File: src/rtl/regfile_write_arbiter.sv
// Purpose: arbitrates two writeback requesters (ALU, load) onto one register-file write port.
// Latency: ready is combinational in the request cycle; the write appears on the port one cycle later.
// Backpressure: a lone requester is always accepted; on contention the loser waits, and the stall is counted.
module regfile_write_arbiter #(
    parameter int DATA_W = 64,
    parameter int ADDR_W = 5,
    parameter int CNT_W  = 16
) (
    input  logic              clk,
    input  logic              rst,
    input  logic              a_valid,
    input  logic [ADDR_W-1:0] a_reg,
    input  logic [DATA_W-1:0] a_data,
    output logic              a_ready,
    input  logic              b_valid,
    input  logic [ADDR_W-1:0] b_reg,
    input  logic [DATA_W-1:0] b_data,
    output logic              b_ready,
    output logic [ADDR_W-1:0] write_register,
    output logic [DATA_W-1:0] write_data,
    output logic              reg_write,
    output logic [CNT_W-1:0]  stall_count
);

    localparam logic [CNT_W-1:0] CNT_MAX = '1;

    // Priority pointer used only on contention: 0 favours A, 1 favours B.
    logic ptr;
    logic a_xfer;
    logic b_xfer;
    logic contend;

    // Grant: a lone requester wins outright; on contention the pointer decides.
    // Nothing is granted while reset is asserted.
    always_comb begin
        a_ready = 1'b0;
        b_ready = 1'b0;
        if (!rst) begin
            a_ready = a_valid && (!b_valid || !ptr);
            b_ready = b_valid && (!a_valid ||  ptr);
        end
    end

    assign a_xfer  = a_valid && a_ready;
    assign b_xfer  = b_valid && b_ready;
    assign contend = a_valid && b_valid && !rst;

    // Pointer moves to whichever requester lost the most recent transfer.
    always_ff @(posedge clk) begin
        if (rst) begin
            ptr <= 1'b0;
        end else if (a_xfer) begin
            ptr <= 1'b1;
        end else if (b_xfer) begin
            ptr <= 1'b0;
        end
    end

    // Register the granted write; x0 transfers complete the handshake but never write,
    // and the index/data hold whenever no write is issued.
    always_ff @(posedge clk) begin
        if (rst) begin
            reg_write      <= 1'b0;
            write_register <= '0;
            write_data     <= '0;
        end else begin
            reg_write <= 1'b0;
            if (a_xfer) begin
                if (a_reg != '0) begin
                    reg_write      <= 1'b1;
                    write_register <= a_reg;
                    write_data     <= a_data;
                end
            end else if (b_xfer) begin
                if (b_reg != '0) begin
                    reg_write      <= 1'b1;
                    write_register <= b_reg;
                    write_data     <= b_data;
                end
            end
        end
    end

    // Saturating count of cycles where one valid requester had to wait.
    always_ff @(posedge clk) begin
        if (rst) begin
            stall_count <= '0;
        end else if (contend && (stall_count != CNT_MAX)) begin
            stall_count <= stall_count + CNT_W'(1);
        end
    end

endmodule

File: config.mk
export PLATFORM = ihp-sg13g2
export DESIGN_NAME = regfile_write_arbiter
export DESIGN_NICKNAME = d
export VERILOG_FILES = /design/src/rtl/regfile_write_arbiter.sv
export SDC_FILE = /design/constraint.sdc
export NUM_CORES = 1
export LEC_CHECK = 0
export BUFFER_PORTS_ARGS = -buffer_cell sg13g2_buf_2
export CAP_MARGIN = 10
export CORE_UTILIZATION = 50
export CTS_CLUSTER_DIAMETER = 100
export DETAILED_ROUTE_END_ITERATION = 8
export GPL_ROUTABILITY_DRIVEN = 0
export PLACE_DENSITY = 0.81
export SYNTH_ARGS = -nofsm -noshare
export SYNTH_HDL_FRONTEND = slang
export SYNTH_SLANG_ARGS = --single-unit
File: constraint.sdc
create_clock -name clk -period 2.2 [get_ports clk]
set_clock_uncertainty 0.1 [all_clocks]
set_input_delay 0.44 -clock clk [delete_from_list [all_inputs] [get_ports clk]]
set_output_delay 0.44 -clock clk [all_outputs]
set_load 0.02 [all_outputs]
==> impl_metrics.yaml, run 1 <==
critical_path:
  startpoint_type: "primary input"
  critPathMaxFanout: 8
  cp_data_arrival_time_ns: 1.12
  cp-end-kind: "output pin"
  worstSetupPathType: "in -> out"
  required_ns: 1.66
clocking:
  cts_buffers: 17
  clk_path_buf_depth: 2
  clkTransAtPathRegs_ns: 0.03
  h-tree-depth: 4
  postCtsHoldBufs: 0
  clock-root-buffer: "buf_4"
  cts_resized: 0
  cts_sinks: 87
  tritoncts: "built"
  insertion_delay_ns: 0.33
  post-cts-setup-buffers: 0
power_and_ir_drop:
  p_per_area_mw_per_mm2: 307
  ir_drop_uv: 4050
  switchingPower_mw: 0.769
  pwr-share-clk_pct: 25.0
  p_leak_nw: 412
  p_int_mw: 3.13
  sequentialPowerShare_pct: 59.2
  swShare_pct: 19.7
  combPwrFrac_pct: 15.8
route:
  first_pass_iters: 4
  drcViolationCount: 0
  antenna_left: 0
  wirelength_um: 24700
  routedWlPerCell_um: 25.8
  drt_iter0_markers: 310
  num_vias: 5363
  vias_per_cell: 5.62
die:
  die-area_mm2: 0.0297
  core_mm2: 0.0181
  die_w_um: 172
  taps: 0
  start_util_pct: 52.2
  num_io_pins: 230
  num_rows: 35
  die_h_um: 172
synthesis:
  yosysSeqAreaShare_pct: 45.1
  synth_flop_cell: "dfrbpq_1"
  yosys.area.top_type: "dfrbpq_1"
  avgSynthCellArea_um2: 15.9
  yosys.area.top_type_share_pct: 45.1
  synth_area_leaders: "dfrbpq_1, mux2_1, a21oi_1, nor2b_1, nand3_1"
  synthesis.area_mm2: 0.00945
  ys.warnings.count: 1
  synth_commonest_cells: "dfrbpq_1, a21oi_1, nor2b_1"
  synth-seq-cells: 87
  postSynthCellCount: 593
  ys_types: 28
  yosysMostFrequentCell: "dfrbpq_1"
grt:
  grt_use_metal4_pct: 0.290
  grt_antenna_before_repair: 0
  grt_max_degree: 17
  overflow: 0
  use_metal2_pct: 26.9
  grt_pass1_vias: 5535
  grt_usage_pct: 11.0
  grt_pass1_wl_um: 37100
  grt-busiest-layer: "Metal2"
  use_metal3_pct: 17.6
cells_and_area:
  synthToLayoutAreaGrowth_pct: 34.7
  fill_cells: 885
  antennaDiodeCount: 0
  drive_gt1_share_pct: 27.0
  fin_cells: 955
  finalNetCount: 1090
place:
  dp.cells: 929
  hpwl_um: 20600
  io_buffers: 229
timing:
  post-route-min-period_ns: 1.66
  finalSetupViolations: 0
  drv_fanout: 1
  tightest_slew_ns: 0.354
  rsz0062_at_grt: "false"
  whs_ns: 0.213
  final-max-slew-violation-count: 0
  maxSlewHeadroom_pct: 85.9
  fmax_mhz: 603
  timing.setup.tns_ns: 0
  post-route-period-util_pct: 75.4
  final_hold_viol_count: 0
flow_run:
  cap_violations: 0
run_status:
  status: "complete, but fails checks"
  violations: "fanout limit"
worst_hold_path:
  worstHoldPathType: "reg -> reg"
## final cells by class
type / instances / area, um2 / area share [%]
multi-input combinational: 435 / 4660 / 36.6
clock inverter: 9 / 49.0 / 0.385
timing repair buffer: 311 / 2690 / 21.1
sequential: 87 / 4260 / 33.5
clock buffer: 17 / 392 / 3.08
inverter: 9 / 49.0 / 0.385
tie: 87 / 631 / 4.96
## metal layers
metal / wire, um / vias to the layer above / share of wire, %
Metal2: 12700 / 2422 / 51
Metal3: 11100 / 158 / 45
Metal1: - / 2781 / -
Metal5: 2 / - / 0.0081
Metal4: 896 / 2 / 3.6
## path summary, 6_finish.rpt
check / startpoint / to / slack [ns] / cells after the start
max: rst / a_ready / 0.54 / 4
min: stall_count[6] / stall_count[6] / 0.21 / 2
max reg2reg: ptr / write_data[47] / 0.66 / 6
min reg2reg: stall_count[6] / stall_count[6] / 0.21 / 2
## metrics by stage
stage / power [mW] / utilization [%] / area (um2) / worst slack [ns]
final: 3.90 / 70.3 / 12700 / 0.541
after global routing: 4.05 / 70.3 / 12700 / 0.490
after CTS: 3.92 / 70.3 / 12700 / 0.545
after detailed placement: 2.94 / 67.9 / 12300 / 0.334
after global placement: 2.92 / 67.9 / 12300 / 0.401
after floorplan: 2.69 / - / 10100 / 0.679
## power by group through the flow
stage          registers [mW]  logic (mW)  clock network (mW)
4_1_cts                  2.31       0.613               0.997
6_report                 2.31       0.617               0.975
2_1_floorplan            2.38       0.304                   0
3_5_place_dp             2.33       0.610                   0
3_3_place_gp             2.33       0.594                   0
5_1_grt                  2.32       0.665                1.07
## sequential cells by signal, indices dropped and copies added, names as in the netlist
| signal | cells |
|---|---|
| reg_write | 1 |
| write_register | 5 |
| stall_count | 16 |
| ptr | 1 |
| write_data | 64 |
## worst max-delay path, stage by stage
cell and delay, ns:
buf_2 0.10, nand2b_1 0.33, nor2_1 0.12, buf_2 0.13
## layout by cell type (no fill, tap or decap), drive strengths merged, types with 4 or more instances in the layout
master and instances:
nand2b 5, nand4 4, nor2b 78, nor3 10, nor2 12, nor4 5
nand2 4, mux2 73, inv 18, buf 328, nand3 75, dfrbpq 87
tiehi 87, and2 5, a21oi 82, o21ai 73
## kinds of logic (layout without fill, tap and decap cells)
| logic type | count (synthesis) | after routing | synth area share [%] |
|---|---|---|---|
| AO/OA/AOI/OAI | 157 | 157 | 15.1 |
| buffers and inverters | 70 | 346 | 5.55 |
| flip-flops | 87 | 87 | 45.1 |
| multiplexers | 73 | 73 | 14.0 |
| other | 1 | 87 | 0.0768 |
| AND/OR/NAND/NOR | 205 | 205 | 20.1 |
Note: power is estimated with default switching activity, not from simulation.
==> run 2: changes to the inputs <==
- clock period: 2.2 -> 1.6 ns (I/O delays scaled with it)
==> run 2 against run 1 <==
  * The flow still finishes with violations (fanout limit)
  * Worst setup slack got worse by 0.40 ns
  * Sequential share of layout area decreased by 0.44 points
  * Global-route usage about the same
  * Clock-buffer cell count unchanged
  * Largest power group unchanged
==> impl_metrics.yaml, run 2 (same netlist as run 1, synthesis figures left out) <==
clocking:
  cts_resized: 0
  clk_path_buf_depth: 2
  cts_sinks: 87
  post-cts-setup-buffers: 0
  h-tree-depth: 4
  cts_buffers: 17
  clock-root-buffer: "buf_4"
  postCtsHoldBufs: 0
  insertion_delay_ns: 0.33
  clkTransAtPathRegs_ns: 0.04
  tritoncts: "built"
place:
  io_buffers: 229
  hpwl_um: 20800
  dpl_cell_area_mm2: 0.0125
  dp.cells: 936
  pre_cts_slack_ns: -0.0291
timing:
  post-route-min-period_ns: 1.46
  rsz0062_at_grt: "false"
  fmax_mhz: 685
  final_hold_viol_count: 0
  finalSetupViolations: 0
  final-max-slew-violation-count: 0
  tightest_slew_ns: 0.343
  drv_fanout: 1
  fin_ws_ns: 0.139
  post-route-period-util_pct: 91.3
  whs_ns: 0.121
  timing.setup.tns_ns: 0
  maxSlewHeadroom_pct: 86.3
critical_path:
  crit_path_top_delay_cell: "nor4_2"
  cp_data_arrival_time_ns: 1.57
  cp-end-kind: "flop"
  crit_chain: "nand4_1 > nor4_2 > nand3b_1 > mux2_1"
  startpoint_type: "flop"
  required_ns: 1.71
  slowest_delay_ns: 0.38
  path_delay_family: "simple AND/OR/NAND/NOR gates"
  worstSetupPathType: "reg -> reg"
  crit_buf_inv: 0
  critPathMaxFanout: 6
grt:
  use_metal2_pct: 27.1
  grt_pass1_wl_um: 37000
  grt_use_metal4_pct: 0.367
  grt_antenna_before_repair: 0
  grt_pass1_vias: 5673
  use_metal3_pct: 17.3
  grt_max_degree: 17
  grt_usage_pct: 10.9
  overflow: 0
  grt-busiest-layer: "Metal2"
die:
  taps: 0
  die_w_um: 172
  start_util_pct: 52.2
  num_io_pins: 230
  core_mm2: 0.0181
  num_rows: 35
  die_h_um: 172
  die-area_mm2: 0.0297
power_and_ir_drop:
  p_per_area_mw_per_mm2: 418
  ir_drop_uv: 11400
  design_power_total_mw: 5.39
  p_leak_nw: 409
cells_and_area:
  final_util_pct: 71.2
  top_register: "write_data"
  top_regs: "write_data: 64 flops, stall_count: 16 flops, write_register: 5 flops"
  synthToLayoutAreaGrowth_pct: 36.5
  drive_gt1_share_pct: 27.9
  largest_reg_flops: 64
  antennaDiodeCount: 0
  finalInstanceArea_mm2: 0.0129
  finalNetCount: 1097
  fin_cells: 962
  layout.cells.most_common_list: "buf_2, dfrbpq_1, tiehi, a21oi_1, nor2b_1"
  final_common_cell: "buf_2"
route:
  first_pass_iters: 4
  vias_per_cell: 5.65
  num_vias: 5432
  drt_iter0_markers: 321
  wirelength_um: 24700
  antenna_left: 0
  drcViolationCount: 0
  routedWlPerCell_um: 25.7
worst_hold_path:
  worstHoldPathType: "in -> reg"
run_status:
  violations: "fanout limit"
  status: "complete, but fails checks"
flow_run:
  cap_violations: 0
-- run 2: changes by cell type in the layout (fill, tap and decap cells not counted), sizes merged --
cell | previous run | this run
buf | 328 | 335
-- run 2: worst min-delay path, delay by kind of cell --
| family | cells | cell delay [ns] |
|---|---|---|
| compound gates | 1 | 0.05 |
| simple gates | 1 | 0.05 |
| buf+inv | 1 | 0.08 |
-- run 2: final cells by class --
class / count / area, um2
flip-flops and latches: 87 / 4260
clock inverters: 9 / 49.0
inverters: 9 / 49.0
fillers: 860 / 5200
multi-input cells: 435 / 4660
repair buffers: 318 / 2860
clock buffers: 17 / 392
tie cells: 87 / 631
-- run 2: routing by layer --
layer	vias to the layer above	routed length [um]	part of all wire, %
Metal1	2794	-	-
Metal2	2449	12500	51
Metal3	189	11100	45
Metal4	0	1110	4.5
Metal5	-	0	0
-- run 2: path summary, 6_finish.rpt --
path	startpoint	end	slack, ns	depth (start not counted)
worst max-delay path	stall_count[6]	stall_count[5]	0.14	4
worst min-delay path	a_valid	ptr	0.12	3
worst max register to register	stall_count[6]	stall_count[5]	0.14	4
worst min register to register	stall_count[7]	stall_count[7]	0.21	1
-- run 2: where the power goes --
| part | switching [mW] | total (mW) | internal [mW] |
|---|---|---|---|
| registers | 0.0531 | 3.18 | 3.12 |
| clock network | 0.563 | 1.33 | 0.769 |
| logic | 0.437 | 0.879 | 0.442 |
| total | 1.05 | 5.39 | 4.34 |
==> run 3: changes to the inputs <==
- CORE_MARGIN: not set -> 20
- PLACE_DENSITY: 0.81 -> 0.79
==> run 3 against run 2 <==
  * The run still ends with fanout limit unresolved
  * Via count rose by 0.13%
  * Flip-flop and latch count did not move
  * Critical path type is now reg -> out
  * First-iteration DRC count fell by 4.7%
  * Clock power barely moved
  * Die area rose by 5.9%
  * Critical path depth did not move
  * Cell area rose by 0.46%
  * Combinational power rose by 0.5%
  * Non-clock buffer count rose by 3
  * Maximum frequency fell by 0.14%
  * Sequential power barely moved
  * Worst setup slack got worse by 0.0021 ns
==> impl_metrics.yaml, run 3 (same netlist as run 1, synthesis figures left out) <==
critical_path:
  path_delay_family: "buffers and inverters"
  cp_data_arrival_time_ns: 1.04
  crit_chain: "and2_2 > buf_2 > nor2_1 > buf_2"
  cp-end-kind: "output pin"
  crit_path_top_delay_cell: "dfrbpq_1"
  r2r_cells: 4
  reg2reg_from: "stall_count[14]"
  startpoint_type: "flop"
  slowest_delay_ns: 0.21
  rr_endpoint: "stall_count[5]"
  r2r_setup_slack_ns: 0.21
  worstSetupPathType: "reg -> out"
  crit_top_cell: "buf_2"
  crit_buf_inv: 2
  critPathMaxFanout: 7
  required_ns: 1.18
clocking:
  clk_path_buf_depth: 2
  clock-root-buffer: "buf_4"
  cts_sinks: 87
  insertion_delay_ns: 0.33
  tritoncts: "built"
  h-tree-depth: 4
  clkTransAtPathRegs_ns: 0.03
  cts_buffers: 17
cells_and_area:
  final_common_cell: "buf_2"
  synthToLayoutAreaGrowth_pct: 37.1
  largest_reg_flops: 64
  multi_input_area_mm2: 0.00466
  fill_cells: 883
  seqCellArea_mm2: 0.00426
  layout.cells.most_common_list: "buf_2, dfrbpq_1, tiehi, a21oi_1, nor2b_1"
  antennaDiodeCount: 0
  top_regs: "write_data: 64 flops, stall_count: 16 flops, write_register: 5 flops"
  finalNetCount: 1100
  drive_gt1_share_pct: 28.4
  top_register: "write_data"
route:
  metal2_length_um: 13500
  num_vias: 5439
  vias_per_cell: 5.64
  first_pass_iters: 5
  drt_iter0_markers: 306
  routed-wl-metal3_um: 11100
  wirelength_um: 25400
  antenna_left: 0
  drcViolationCount: 0
  routedWlPerCell_um: 26.3
  wl_metal4_um: 737
die:
  taps: 0
  start_util_pct: 52.0
  num_rows: 35
  die_h_um: 177
  num_io_pins: 230
  die_w_um: 177
  die-area_mm2: 0.0315
  core_mm2: 0.0182
power_and_ir_drop:
  p_per_area_mw_per_mm2: 416
  switchingPower_mw: 1.06
  swShare_pct: 19.6
  p_int_mw: 4.34
  pwr-share-clk_pct: 24.8
  combPwrFrac_pct: 16.4
  p_leak_nw: 406
  ir_drop_uv: 9850
  sequentialPowerShare_pct: 58.9
place:
  pre_cts_slack_ns: 0.0125
  hpwl_um: 21400
  io_buffers: 229
timing:
  drv_fanout: 1
  finalSetupViolations: 0
  post-route-min-period_ns: 1.46
  timing.setup.tns_ns: 0
  tightest_slew_ns: 0.322
  fmax_mhz: 684
  maxSlewHeadroom_pct: 87.2
  final_hold_viol_count: 0
  fin_ws_ns: 0.137
  final-max-slew-violation-count: 0
  rsz0062_at_grt: "false"
  post-route-period-util_pct: 91.4
grt:
  grt_antenna_before_repair: 0
  grt_usage_pct: 10.6
  grt_pass1_vias: 5592
  grt_max_degree: 17
  grt_pass1_wl_um: 38200
  overflow: 0
worst_hold_path:
  hp-start: "a_valid"
  worstHoldPathType: "in -> reg"
  holdPathEnd: "ptr"
  hold_depth: 3
run_status:
  status: "complete, but fails checks"
  violations: "fanout limit"
flow_run:
  cap_violations: 0
[run 3: changes by cell type in the layout (fill, tap and decap cells not counted), sizes merged]
cell / delta
buf: +3
[run 3: worst max-delay path by stage]
stage,to,cells past startpoint,slack (ns),start
after CTS,a_ready,4,0.05,ptr
after floorplan,stall_count[11],6,0.29,rst
final,a_ready,4,0.14,ptr
after global placement,write_data[45],7,0.07,b_reg[2]
after detailed placement,write_data[43],7,0.01,a_reg[2]
after global routing,a_ready,4,0.06,ptr
[run 3: power groups by stage]
stage,sequential [mW],clock [mW],combinational (mW)
2_1_floorplan,3.27,0,0.418
3_3_place_gp,3.20,0,0.852
3_5_place_dp,3.21,0,0.875
4_1_cts,3.18,1.36,0.879
5_1_grt,3.19,1.44,0.950
6_report,3.18,1.34,0.883
[run 3: repair_timing]
action                                  in CTS  in global routing
endpoints found under the setup margin       0                  1
hold buffers                                 0                  0
setup buffers                                0                  0
resized for setup                            0                  1
[run 3: worst reg2reg max path: stages, from the launching register on]
cell and delay (ns):
dfrbpq_1 0.24, nand4_1 0.29, nor4_2 0.32, nand3b_1 0.15, mux2_1 0.16
[run 3: per-layer routing]
layer | up-vias | GRT usage [%] | part of all wire, %
Metal1 | 2813 | - | -
Metal2 | 2495 | 27.5 | 53
Metal3 | 131 | 16.2 | 44
Metal4 | 0 | 0.188 | 2.9
Metal5 | - | 0 | 0
[run 3: layout make-up]
type / instances / area share, %
inverter: 9 / 0.378
tie: 87 / 4.87
sequential: 87 / 32.9
timing repair buffer: 321 / 22.5
multi-input combinational: 435 / 36.0
clock buffer: 17 / 3.03
clock inverter: 9 / 0.378
[run 3: per-stage QoR]
stage	util [%]	hold WS, ns	cell area (um2)	power (mW)	std cells
3_5_place_dp	68.9	0.218	12500	4.08	939
2_1_floorplan	-	0.199	10100	3.69	679
6_report	71.3	0.138	13000	5.39	965
4_1_cts	71.3	0.120	13000	5.42	965
5_1_grt	71.3	0.131	13000	5.57	965
3_3_place_gp	68.9	0.205	12500	4.05	939
